File: src/rtl/programm_lader_pkg.sv
// Shared definitions for the program loader: state encoding, error codes, fixed widths.
package programm_lader_pkg;

    localparam int unsigned ADR_W  = 32;
    localparam int unsigned CODE_W = 2;

    typedef enum logic [2:0] {
        LEERLAUF   = 3'd0,
        LAENGE     = 3'd1,
        DATEN      = 3'd2,
        SCHREIBEN  = 3'd3,
        PRUEFSUMME = 3'd4,
        HALTEN     = 3'd5,
        FERTIG     = 3'd6,
        FEHLER     = 3'd7
    } zustand_e;

    localparam logic [CODE_W-1:0] CODE_KEIN   = 2'b00;
    localparam logic [CODE_W-1:0] CODE_LAENGE = 2'b01;
    localparam logic [CODE_W-1:0] CODE_SUMME  = 2'b10;

    // States in which a stream word may be taken.
    function automatic logic nimmt_an(input zustand_e z);
        return (z == LAENGE) || (z == DATEN) || (z == PRUEFSUMME);
    endfunction

endpackage

File: src/rtl/pruefsummen_akku.sv
// Wrapping checksum accumulator: synchronous clear has priority over add.
module pruefsummen_akku #(
    parameter int unsigned WORDSIZE = 32
) (
    input  logic                clk_i,
    input  logic                rst_i,
    input  logic                clear_i,
    input  logic                add_i,
    input  logic [WORDSIZE-1:0] wort_i,
    output logic [WORDSIZE-1:0] summe_o
);

    logic [WORDSIZE-1:0] summe_q;

    always_ff @(posedge clk_i or posedge rst_i) begin
        if (rst_i) begin
            summe_q <= '0;
        end else if (clear_i) begin
            summe_q <= '0;
        end else if (add_i) begin
            summe_q <= summe_q + wort_i;
        end
    end

    assign summe_o = summe_q;

endmodule

File: src/rtl/programm_lader.sv
// Streams a length-prefixed, checksummed program image into instruction RAM while the CPU
// is held in reset, then releases the CPU and hands the RAM address port over to it.
module programm_lader
    import programm_lader_pkg::*;
#(
    parameter int unsigned WORDSIZE     = 32,
    parameter int unsigned WORDS        = 256,
    parameter int unsigned RESET_HALTEN = 3
) (
    input  logic                Clock,
    input  logic                Reset,
    input  logic                Start,
    input  logic [WORDSIZE-1:0] EingangDaten,
    input  logic                EingangGueltig,
    output logic                EingangBereit,
    output logic [ADR_W-1:0]    RAMAdresse,
    output logic [WORDSIZE-1:0] RAMDaten,
    output logic                RAMSchreiben,
    input  logic                RAMGeschrieben,
    input  logic [ADR_W-1:0]    CPUInstruktionAdresse,
    output logic                CPUReset,
    output logic                Fertig,
    output logic                Fehler,
    output logic [CODE_W-1:0]   FehlerCode
);

    localparam int unsigned LEN_W  = $clog2(WORDS + 1);
    localparam int unsigned HALT_W = (RESET_HALTEN > 1) ? $clog2(RESET_HALTEN) : 1;

    zustand_e            zustand_q, zustand_d;
    logic [LEN_W-1:0]    laenge_q, laenge_d;
    logic [LEN_W-1:0]    adr_q, adr_d, adr_naechst;
    logic [WORDSIZE-1:0] daten_q, daten_d;
    logic                schreiben_q, schreiben_d;
    logic [HALT_W-1:0]   halt_q, halt_d;
    logic [CODE_W-1:0]   code_q, code_d;
    logic                bereit_q, bereit_d;
    logic                cpu_reset_q, cpu_reset_d;
    logic                fertig_q, fertig_d;
    logic                fehler_q, fehler_d;

    logic                uebernahme;
    logic                summe_clear;
    logic                summe_add;
    logic [WORDSIZE-1:0] summe;

    pruefsummen_akku #(.WORDSIZE(WORDSIZE)) u_akku (
        .clk_i   (Clock),
        .rst_i   (Reset),
        .clear_i (summe_clear),
        .add_i   (summe_add),
        .wort_i  (EingangDaten),
        .summe_o (summe)
    );

    assign uebernahme  = EingangGueltig & bereit_q;
    assign adr_naechst = adr_q + LEN_W'(1);

    always_ff @(posedge Clock or posedge Reset) begin
        if (Reset) begin
            zustand_q   <= LEERLAUF;
            laenge_q    <= '0;
            adr_q       <= '0;
            daten_q     <= '0;
            schreiben_q <= 1'b0;
            halt_q      <= '0;
            code_q      <= CODE_KEIN;
            bereit_q    <= 1'b0;
            cpu_reset_q <= 1'b1;
            fertig_q    <= 1'b0;
            fehler_q    <= 1'b0;
        end else begin
            zustand_q   <= zustand_d;
            laenge_q    <= laenge_d;
            adr_q       <= adr_d;
            daten_q     <= daten_d;
            schreiben_q <= schreiben_d;
            halt_q      <= halt_d;
            code_q      <= code_d;
            bereit_q    <= bereit_d;
            cpu_reset_q <= cpu_reset_d;
            fertig_q    <= fertig_d;
            fehler_q    <= fehler_d;
        end
    end

    always_comb begin
        zustand_d   = zustand_q;
        laenge_d    = laenge_q;
        adr_d       = adr_q;
        daten_d     = daten_q;
        schreiben_d = schreiben_q;
        halt_d      = halt_q;
        code_d      = code_q;
        summe_clear = 1'b0;
        summe_add   = 1'b0;

        unique case (zustand_q)
            LEERLAUF: begin
                if (Start) begin
                    zustand_d = LAENGE;
                    adr_d     = '0;
                end
            end
            LAENGE: begin
                if (uebernahme) begin
                    if (EingangDaten == '0 || EingangDaten > WORDSIZE'(WORDS)) begin
                        zustand_d = FEHLER;
                        code_d    = CODE_LAENGE;
                    end else begin
                        zustand_d   = DATEN;
                        laenge_d    = LEN_W'(EingangDaten);
                        adr_d       = '0;
                        summe_clear = 1'b1;
                    end
                end
            end
            DATEN: begin
                if (uebernahme) begin
                    zustand_d   = SCHREIBEN;
                    daten_d     = EingangDaten;
                    summe_add   = 1'b1;
                    schreiben_d = 1'b1;
                end
            end
            SCHREIBEN: begin
                // Request, data and address stay frozen until the RAM acknowledges.
                if (RAMGeschrieben) begin
                    schreiben_d = 1'b0;
                    adr_d       = adr_naechst;
                    zustand_d   = (adr_naechst == laenge_q) ? PRUEFSUMME : DATEN;
                end
            end
            PRUEFSUMME: begin
                if (uebernahme) begin
                    if (EingangDaten == summe) begin
                        zustand_d = HALTEN;
                        halt_d    = '0;
                    end else begin
                        zustand_d = FEHLER;
                        code_d    = CODE_SUMME;
                    end
                end
            end
            HALTEN: begin
                if (halt_q == HALT_W'(RESET_HALTEN - 1)) begin
                    zustand_d = FERTIG;
                end else begin
                    halt_d = halt_q + HALT_W'(1);
                end
            end
            FERTIG, FEHLER: begin
                if (Start) begin
                    zustand_d = LAENGE;
                    adr_d     = '0;
                    code_d    = CODE_KEIN;
                end
            end
            default: zustand_d = LEERLAUF;
        endcase

        // Status outputs are registered decodes of the next state.
        bereit_d    = nimmt_an(zustand_d);
        cpu_reset_d = (zustand_d != FERTIG);
        fertig_d    = (zustand_d == FERTIG);
        fehler_d    = (zustand_d == FEHLER);
    end

    assign EingangBereit = bereit_q;
    assign RAMDaten      = daten_q;
    assign RAMSchreiben  = schreiben_q;
    assign CPUReset      = cpu_reset_q;
    assign Fertig        = fertig_q;
    assign Fehler        = fehler_q;
    assign FehlerCode    = code_q;
    // The CPU owns the address port only once it is running.
    assign RAMAdresse    = fertig_q ? CPUInstruktionAdresse : ADR_W'(adr_q);

endmodule

File: config.mk
export PLATFORM = ihp-sg13g2
export DESIGN_NAME = programm_lader
export DESIGN_NICKNAME = d
export VERILOG_FILES = /design/src/rtl/programm_lader_pkg.sv /design/src/rtl/pruefsummen_akku.sv /design/src/rtl/programm_lader.sv
export SDC_FILE = /design/constraint.sdc
export NUM_CORES = 1
export LEC_CHECK = 0
export BUFFER_PORTS_ARGS = -buffer_cell sg13g2_buf_2
export CAP_MARGIN = 20
export CORE_AREA = 20 20 193 196
export CTS_BUF_LIST = sg13g2_buf_4 sg13g2_buf_8
export DETAILED_ROUTE_END_ITERATION = 8
export DIE_AREA = 0 0 213 216
export GPL_ROUTABILITY_DRIVEN = 1
export GPL_TIMING_DRIVEN = 0
export PLACE_DENSITY = 0.6
export SKIP_CTS_REPAIR_TIMING = 1
export SLEW_MARGIN = 20
export SYNTH_ARGS = -nofsm -noshare
export SYNTH_HDL_FRONTEND = slang
export SYNTH_SLANG_ARGS = --single-unit
File: constraint.sdc
create_clock -name Clock -period 2 [get_ports Clock]
set_input_delay 0.1 -clock Clock [delete_from_list [all_inputs] [get_ports Clock]]
set_output_delay 0.1 -clock Clock [all_outputs]
set_load 0.005 [all_outputs]
==> run metrics, run 1 <==
share of cells above drive strength 1=17.2%; synth warn=1; Hold Vio Cnt, Final=0; DP Worst Slack=-0.541 ns; vias in the first global route=5871; H-tree levels=4; Synth Register Bits=94; Finished Layout Cells=1008; CTS tree=done; vias per cell=6.05; Mapped Cells=813; first-pass GRT wire length=40800 µm; dpl hpwl=21700 µm; GRT Util Overall=7.80%; clock latency on the worst-skew pair=0.24 ns; critical path required time=2.12 ns; GP Congestion=0.543; Buffers on Ports=111; Worst EP arrival=2.28 ns; crit-path cells=xnor2_1, or3_1, buf_1, nor2_1, a22oi_1, buf_1, nand4_1, buf_4, a221oi_1, nor4_2, a221oi_1, xor2_1, mux2_1, a21o_1; nature of the critical path endpoint=register; Post-DRT Antenna Nets=0; final hold slack=0.0633 ns; Final Total Pwr=0.00728 W; Area Overhead vs Synth=17.0%; row count=45; worst vdd ir=5.42 mV; MaxCap Viol Count=0; syn avg cell area=14.5 µm²; initial DRC count=356; Core Area=29400 µm²; critical path launch point type=register; num tapcells=0; failing checks=max-fanout violations, negative setup slack; total number of vias=6095; largest net degree at the start of global routing=17; placed insts=966; critical path peak fanout=7; Clock Path Buffers=2; Synth Net Count=882; Yosys top cell by area=dfrbpq_1; Period minus WS final=2.15 ns; Peak Freq=464 MHz; worst rel slew slack=89.4%; cell area after synthesis=11800 µm²; TritonRoute pass-1 iters=6; global route overflow=0; Die H=216 µm; path type of the worst min-delay path=in -> reg; CP peak stage delay=0.25 ns; Initial Util=40.0%; Final period util=108%; I/O Pins=140; static leakage=1040 nW; flop2flop setup slack=-0.15 ns; DR DRC count=0; clk_skew=0.00884 ns; clock-pin slew on the worst setup and hold paths=0.03 ns; Buf/Inv on CP=3; routed len/inst=27.5 µm; top-count cell post-synth=o21ai_1; Worst R2R Path Depth=14; largest cells by area after synthesis=dfrbpq_1 (39%), o21ai_1 (7.5%), mux2_1 (7.3%); top post-synthesis cells by count=o21ai_1 (97), dfrbpq_1 (94), buf_1 (83); synth unique cells=32; hold depth=3; status=complete, but fails checks; DIE AREA=46000 µm²; Slew Viols, Final=0; fin util=46.8%; Antenna Cells=0; initial antenna violation count=0; WP depth=14; RSZ-0062 raised after global routing=true; final worst slack=-0.154 ns; Crit Path Category=reg -> reg; PwrDens=529 nW/µm²; critical path's slowest cell=dfrbpq_1; Num CTS Buffers=17; Post-Route WL=27700 µm; CTS sink cnt=94; Worst Tran Pin Value=0.266 ns; Synth Flop Type=dfrbpq_1; CP top delay family=compound AO/OA/AOI/OAI gates; CTS Root Cell=buf_8; Layout fillers=1806; nets=1077; Die X=213 µm; number of max-fanout violations in the final report=1; Final setup viols=4; Synth top area share=39.2%; register area share after synthesis=39.2%
-- routing by layer --
layer | share of wire, % | vias to the layer above | wire [µm] | GRT usage, %
Metal1 | - | 3201 | - | -
Metal2 | 49 | 2769 | 13500 | 17.8
Metal3 | 49 | 123 | 13500 | 13.7
Metal4 | 2.6 | 2 | 724 | 0.0757
Metal5 | 0.090 | - | 25 | 0
-- metrics by stage --
| step | instance area, µm² | TNS [ns] |
|---|---|---|
| 5_1_grt | 13800 | -1.60 |
| 6_report | 13800 | -0.289 |
| 3_3_place_gp | 12800 | -75.01 |
| 2_1_floorplan | 11800 | 0 |
| 3_5_place_dp | 13100 | -10.33 |
| 4_1_cts | 13500 | -4.79 |
-- power breakdown --
group | switching (W) | internal [W] | total [W]
Sequential | 0.000267 | 0.00339 | 0.00366
Combinational | 0.00131 | 0.00119 | 0.00250
Clock | 0.000497 | 0.000623 | 0.00112
-- worst register-to-register path, stage by stage (launching register included) --
cell,delay (ns)
dfrbpq_1,0.25
xnor2_1,0.14
or3_1,0.12
buf_1,0.11
nor2_1,0.05
a22oi_1,0.13
buf_1,0.10
nand4_1,0.11
buf_4,0.11
a221oi_1,0.17
nor4_2,0.09
a221oi_1,0.19
xor2_1,0.16
mux2_1,0.18
a21o_1,0.11
-- layout make-up --
| type | instances | area (µm²) | share of cell area (%) |
|---|---|---|---|
| Buffer | 77 | 602 | 4.38 |
| Inverter | 26 | 143 | 1.04 |
| Clock inverter | 2 | 10.9 | 0.0792 |
| Multi-Input combinational cell | 603 | 6370 | 46.3 |
| Clock buffer | 17 | 401 | 2.92 |
| Timing Repair Buffer | 189 | 1600 | 11.6 |
| Sequential cell | 94 | 4620 | 33.6 |
-- logic make-up (layout without fill, tap and decap cells) --
family / count (synthesis) / after routing / synth area share (%)
xor+xnor: 62 / 62 / 7.66
mux: 47 / 47 / 7.25
buf+inv: 116 / 311 / 7.08
compound gates: 186 / 186 / 16.0
flops: 94 / 94 / 39.2
simple gates: 308 / 308 / 22.9
-- sequential cells by signal (all words and copies together) (netlist names) --
name            count
Fertig              1
halt_q              2
u_akku.summe_o     32
zustand_q           3
adr_q               9
RAMDaten           32
FehlerCode          2
CPUReset            1
laenge_q            9
RAMSchreiben        1
EingangBereit       1
Fehler              1
-- path summary, 6_finish.rpt --
| kind | from | to |
|---|---|---|
| min in group asynchronous | Reset | zustand_q[2]$_DFF_PP0_ |
| min | EingangDaten[0] | u_akku.summe_o[0]$_DFFE_PP0P_ |
| min reg2reg | RAMDaten[13]$_DFFE_PP0P_ | RAMDaten[13]$_DFFE_PP0P_ |
| max in group asynchronous | Reset | RAMDaten[14]$_DFFE_PP0P_ |
| max | u_akku.summe_o[17]$_DFFE_PP0P_ | u_akku.summe_o[31]$_DFFE_PP0P_ |
| max reg2reg | u_akku.summe_o[17]$_DFFE_PP0P_ | u_akku.summe_o[31]$_DFFE_PP0P_ |
-- placed cells by master (no fill, tap or decap), types with 23 or more instances in the layout --
cell / count
a21o_1: 35
buf_2: 125
xor2_1: 30
dfrbpq_1: 85
nor3_1: 23
nand3_1: 26
a21oi_1: 31
xnor2_1: 32
mux2_1: 47
and2_1: 37
o21ai_1: 97
nor2_1: 58
nand2_1: 77
buf_1: 136
inv_1: 27
Power figures use the tool's default switching activity.
==> inputs of run 2 (changes only) <==
Settings changed: RECOVER_POWER set to 100.
==> run 2 against run 1 <==
Effect of this change: the run still ends with max-fanout violations, negative setup slack unresolved; count of clock-buffer cells in the layout is the same; final area shrank 1.1%; via count is the same; hold slack is essentially flat; maximum frequency grew 0.58%; flip-flop and latch count is the same.
==> run metrics, run 2 (same netlist as run 1, synthesis figures left out) <==
fin util=46.3% (was 46.8%); CTS Root Cell=buf_8 (unchanged); initial antenna violation count=0 (unchanged); worst vdd ir=5.32 mV (was 5.42 mV); Metal4 Routed Length=743 µm (was 724 µm); Crit Path Category=reg -> reg (unchanged); Hold Vio Cnt, Final=0 (unchanged); failing checks=max-fanout violations, negative setup slack (unchanged); Post-DRT Antenna Nets=0 (unchanged); flop2flop setup slack=-0.14 ns (was -0.15 ns); Clock Path Buffers=2 (unchanged); critical path peak fanout=7 (unchanged); vias in the first global route=5871 (unchanged); Peak Freq=467 MHz (was 464 MHz); final worst slack=-0.142 ns (was -0.154 ns); H-tree levels=4 (unchanged); DP Worst Slack=-0.541 ns (unchanged); Worst Tran Pin Value=0.271 ns (was 0.266 ns); placed insts=966 (unchanged); dpl hpwl=21700 µm (unchanged); Buffers on Ports=111 (unchanged); CP top delay family=compound AO/OA/AOI/OAI gates (unchanged); most common cell after layout, fill and taps aside=buf_1 (unchanged); commonest non-fill, non-tap cells in the layout=buf_1 (210), o21ai_1 (97), dfrbpq_1 (85) (was buf_1 (136), buf_2 (125), o21ai_1 (97)); CTS sink cnt=94 (unchanged); GRT Util Overall=7.80% (unchanged); TritonRoute pass-1 iters=5 (was 6); worst rel slew slack=89.2% (was 89.4%); CTS tree=done (unchanged); Final period util=107% (was 108%); Worst EP arrival=2.26 ns (was 2.28 ns); largest net degree at the start of global routing=17 (unchanged); critical path's slowest cell=dfrbpq_1 (unchanged); Num CTS Buffers=17 (unchanged); num tapcells=0 (unchanged); Finished Layout Cells=1008 (unchanged); Metal3 routed WL=13500 µm (about the same); DR DRC count=0 (unchanged); Metal2 WL=13400 µm (was 13500 µm); clock-pin slew on the worst setup and hold paths=0.03 ns (about the same); critical path required time=2.12 ns (about the same); Antenna Cells=0 (unchanged); clk_skew=0.00914 ns (was 0.00884 ns); Final setup viols=5 (was 4); Post-Route WL=27700 µm (about the same); row count=45 (unchanged); status=complete, but fails checks (unchanged); Die X=213 µm (unchanged); Period minus WS final=2.14 ns (was 2.15 ns); total number of vias=6095 (unchanged); MaxCap Viol Count=0 (unchanged); share of cells above drive strength 1=9.52% (was 17.2%); DIE AREA=46000 µm² (unchanged); I/O Pins=140 (unchanged); first-pass GRT wire length=40800 µm (unchanged); Core Area=29400 µm² (unchanged); RSZ-0062 raised after global routing=true (unchanged); routed len/inst=27.4 µm (was 27.5 µm); path type of the worst min-delay path=in -> reg (unchanged); final hold slack=0.0634 ns (was 0.0633 ns); clock latency on the worst-skew pair=0.24 ns (about the same); nets=1077 (unchanged); Initial Util=40.0% (unchanged); Slew Viols, Final=0 (unchanged); global route overflow=0 (unchanged); nature of the critical path endpoint=register (unchanged); Die H=216 µm (unchanged); CP peak stage delay=0.25 ns (about the same); PwrDens=528 nW/µm² (was 529 nW/µm²); critical path launch point type=register (unchanged); static leakage=1040 nW (about the same); Area Overhead vs Synth=15.7% (was 17.0%); initial DRC count=380 (was 356); Buf/Inv on CP=3 (unchanged); vias per cell=6.05 (unchanged); number of max-fanout violations in the final report=1 (unchanged); GP Congestion=0.543 (unchanged); crit-path cells=xnor2_1, or3_1, buf_1, nor2_1, a22oi_1, buf_1, nand4_1, buf_4, a221oi_1, nor4_2, a221oi_1, xor2_1, mux2_1, a21o_1 (unchanged)
## run 2: worst paths after layout
path                                                      from                              to  cells past startpoint
worst min-delay path                           EingangDaten[0]   u_akku.summe_o[0]$_DFFE_PP0P_                      3
worst max-delay path            u_akku.summe_o[17]$_DFFE_PP0P_  u_akku.summe_o[31]$_DFFE_PP0P_                     14
worst max register to register  u_akku.summe_o[17]$_DFFE_PP0P_  u_akku.summe_o[31]$_DFFE_PP0P_                     14
max in group asynchronous                                Reset        RAMDaten[14]$_DFFE_PP0P_                      5
worst min register to register        RAMDaten[13]$_DFFE_PP0P_        RAMDaten[13]$_DFFE_PP0P_                      2
min in group asynchronous                                Reset          zustand_q[2]$_DFF_PP0_                      3
## run 2: final cells by class
cell class / count / area, µm²
Buffer: 77 / 599
Clock buffer: 17 / 401
Clock inverter: 2 / 10.9
Fill cell: 1838 / 15800
Inverter: 26 / 142
Multi-Input combinational cell: 603 / 6360
Sequential cell: 94 / 4620
Timing Repair Buffer: 189 / 1470
## run 2: per-stage QoR
stage / setup TNS [ns] / instance area [µm²] / total power, W
final: -0.289 / 13600 / 0.00718
after global routing: -4.79 / 13600 / 0.00763
after CTS: -4.79 / 13500 / 0.00722
after detailed placement: -10.33 / 13100 / 0.00609
after global placement: -75.01 / 12800 / 0.00602
after floorplan: 0 / 11800 / 0.00525
## run 2: tightest hold or removal path, stage by stage
cell     delay, ns
buf_8         0.07
nand2_1       0.05
o21ai_1       0.05
## run 2: power by group
part / internal (W) / switching, W
Clock: 0.000623 / 0.000495
Combinational: 0.00110 / 0.00130
Sequential: 0.00339 / 0.000266
## run 2: per-layer routing
| layer | vias up | global-route usage, % | part of all wire (%) |
|---|---|---|---|
| Metal1 | 3207 | - | - |
| Metal2 | 2772 | 17.8 | 49 |
| Metal3 | 116 | 13.7 | 49 |
| Metal4 | 0 | 0.0757 | 2.7 |
| Metal5 | - | 0 | 0 |
==> inputs of run 3 (changes only) <==
Settings changed: CELL_PAD_IN_SITES_DETAIL_PLACEMENT set to 0, CELL_PAD_IN_SITES_GLOBAL_PLACEMENT set to 1, MAX_ROUTING_LAYER set to Metal4, PLACE_DENSITY 0.6 to 0.76.
==> run 3 against run 2 <==
Effect of this change: first-iteration DRC count fell by 18%; setup slack got worse by 0.037 ns; die area did not move; maximum frequency fell by 1.7%; count of clock-buffer cells in the layout did not move; largest power group unchanged; the run still ends with max-fanout violations, negative setup slack unresolved; final area rose by 0.49%; total power rose by 0.37%; critical path depth did not move; flip-flop and latch count did not move; sequential share of layout area fell by 0.15 points; utilization rose by 0.23 points; critical path type unchanged; combinational power barely moved.
==> run metrics, run 3 (same netlist as run 1, synthesis figures left out) <==
static leakage=1030 nW (was 1040 nW); CTS sink cnt=94 (unchanged); Num CTS Buffers=17 (unchanged); clock-pin slew on the worst setup and hold paths=0.04 ns (was 0.03 ns); PwrDens=527 nW/µm² (was 528 nW/µm²); worst vdd ir=4.50 mV (was 5.32 mV); Final period util=109% (was 107%); final worst slack=-0.178 ns (was -0.142 ns); nets=1080 (was 1077); Post-Route WL=27600 µm (was 27700 µm); Buffers on Ports=111 (unchanged); DIE AREA=46000 µm² (unchanged); num tapcells=0 (unchanged); RSZ-0062 raised after global routing=true (unchanged); number of max-fanout violations in the final report=1 (unchanged); first-pass GRT wire length=40600 µm (was 40800 µm); I/O Pins=140 (unchanged); hold_sp=EingangDaten[0] (unchanged); commonest non-fill, non-tap cells in the layout=buf_1 (215), o21ai_1 (97), dfrbpq_1 (84) (was buf_1 (210), o21ai_1 (97), dfrbpq_1 (85)); status=complete, but fails checks (unchanged); path type of the worst min-delay path=in -> reg (unchanged); H-tree levels=4 (unchanged); Layout fillers=1838 (unchanged); worst rel slew slack=88.4% (was 89.2%); largest net degree at the start of global routing=17 (unchanged); fin util=46.5% (was 46.3%); critical path peak fanout=4 (was 7); DR DRC count=0 (unchanged); GRT Util Overall=10.7% (was 7.80%); Multi-input gate area=6400 µm² (was 6360 µm²); share of cells above drive strength 1=9.99% (was 9.52%); row count=45 (unchanged); total number of vias=6069 (was 6095); GP Congestion=0.676 (was 0.543); clock latency on the worst-skew pair=0.24 ns (about the same); Area Overhead vs Synth=16.3% (was 15.7%); Worst EP arrival=2.30 ns (was 2.26 ns); critical path required time=2.12 ns (about the same); CTS Root Cell=buf_8 (unchanged); nature of the critical path endpoint=register (unchanged); CTS tree=done (unchanged); Peak Freq=459 MHz (was 467 MHz); initial DRC count=313 (was 380); Die X=213 µm (unchanged); Worst setup startpoint=u_akku.summe_o[1]$_DFFE_PP0P_ (was u_akku.summe_o[17]$_DFFE_PP0P_); failing checks=max-fanout violations, negative setup slack (unchanged); Die H=216 µm (unchanged); DP Worst Slack=-0.553 ns (was -0.541 ns); Initial Util=40.0% (unchanged); Finished Cell Area=13700 µm² (was 13600 µm²); TritonRoute pass-1 iters=5 (unchanged); dpl hpwl=21700 µm (about the same); register area=4620 µm² (about the same); Core Area=29400 µm² (unchanged); critical path launch point type=register (unchanged); global route overflow=0 (unchanged); Period minus WS final=2.18 ns (was 2.14 ns); reg2reg start=u_akku.summe_o[1]$_DFFE_PP0P_ (was u_akku.summe_o[17]$_DFFE_PP0P_); Worst Tran Pin Value=0.291 ns (was 0.271 ns); clk_skew=0.00852 ns (was 0.00914 ns); routed len/inst=27.3 µm (was 27.4 µm); Hold Vio Cnt, Final=0 (unchanged); Slew Viols, Final=0 (unchanged); cell area after placement=13100 µm² (unchanged); MaxCap Viol Count=0 (unchanged); most common cell after layout, fill and taps aside=buf_1 (unchanged); Antenna Cells=0 (unchanged); Clock Path Buffers=2 (unchanged); Final setup viols=5 (unchanged); vias per cell=6.00 (was 6.05); Crit Path Category=reg -> reg (unchanged); initial antenna violation count=0 (unchanged); vias in the first global route=5986 (was 5871); Post-DRT Antenna Nets=0 (unchanged)
[run 3: changes by cell type in the layout (fill, tap and decap cells not counted), sizes merged]
cell | previous run | this run
buf | 283 | 286
[run 3: metal layers]
metal	GRT usage, %	vias to the layer above	routed length [µm]
Metal1	-	3223	-
Metal3	13.7	107	13600
Metal2	17.4	2739	13500
Metal4	0.151	0	524
Metal5	-	-	0
[run 3: final cells by class]
cell class              instances  share of cell area (%)
multi-input cells             603                    46.8
flip-flops and latches         94                    33.8
repair buffers                194                    11.0
plain buffers                  75                    4.27
clock buffers                  17                    2.93
inverters                      26                    1.04
clock inverters                 2                  0.0796
[run 3: through the flow]
step                cells  setup TNS (ns)  hold slack (ns)  power [W]
global placement      924          -74.04            0.273    0.00603
finish               1011          -0.466           0.0703    0.00721
CTS                   985           -5.60           0.0556    0.00723
floorplan             813               0            0.229    0.00525
detailed placement    966          -10.76            0.278    0.00610
global route         1011           -6.16           0.0445    0.00763
[run 3: power by group]
group	switching, W	total (W)	internal (W)
Combinational	0.00131	0.00241	0.00110
Clock	0.000500	0.00112	0.000623
Sequential	0.000275	0.00367	0.00339
Total	0.00209	0.00721	0.00512
[run 3: path summary, 6_finish.rpt]
path	to	slack (ns)	cells after the start
max	u_akku.summe_o[31]$_DFFE_PP0P_	-0.18	14
min	laenge_q[0]$_DFFE_PP0P_	0.07	2
max reg2reg	u_akku.summe_o[31]$_DFFE_PP0P_	-0.18	14
min reg2reg	RAMDaten[11]$_DFFE_PP0P_	0.28	2
max in group asynchronous	RAMDaten[13]$_DFFE_PP0P_	1.03	5
min in group asynchronous	zustand_q[2]$_DFF_PP0_	0.29	3
[run 3: worst max-delay path, stage by stage, from the launching register on]
cell and delay [ns]:
dfrbpq_2 0.20, nor2_2 0.05, o21ai_1 0.12, a221oi_1 0.18, buf_2 0.13, nor4_2 0.06, o21ai_1 0.16, nand4_1 0.16
buf_4 0.12, a221oi_1 0.16, nor4_2 0.10, a221oi_1 0.19, xor2_1 0.16, mux2_1 0.18, a21o_1 0.11
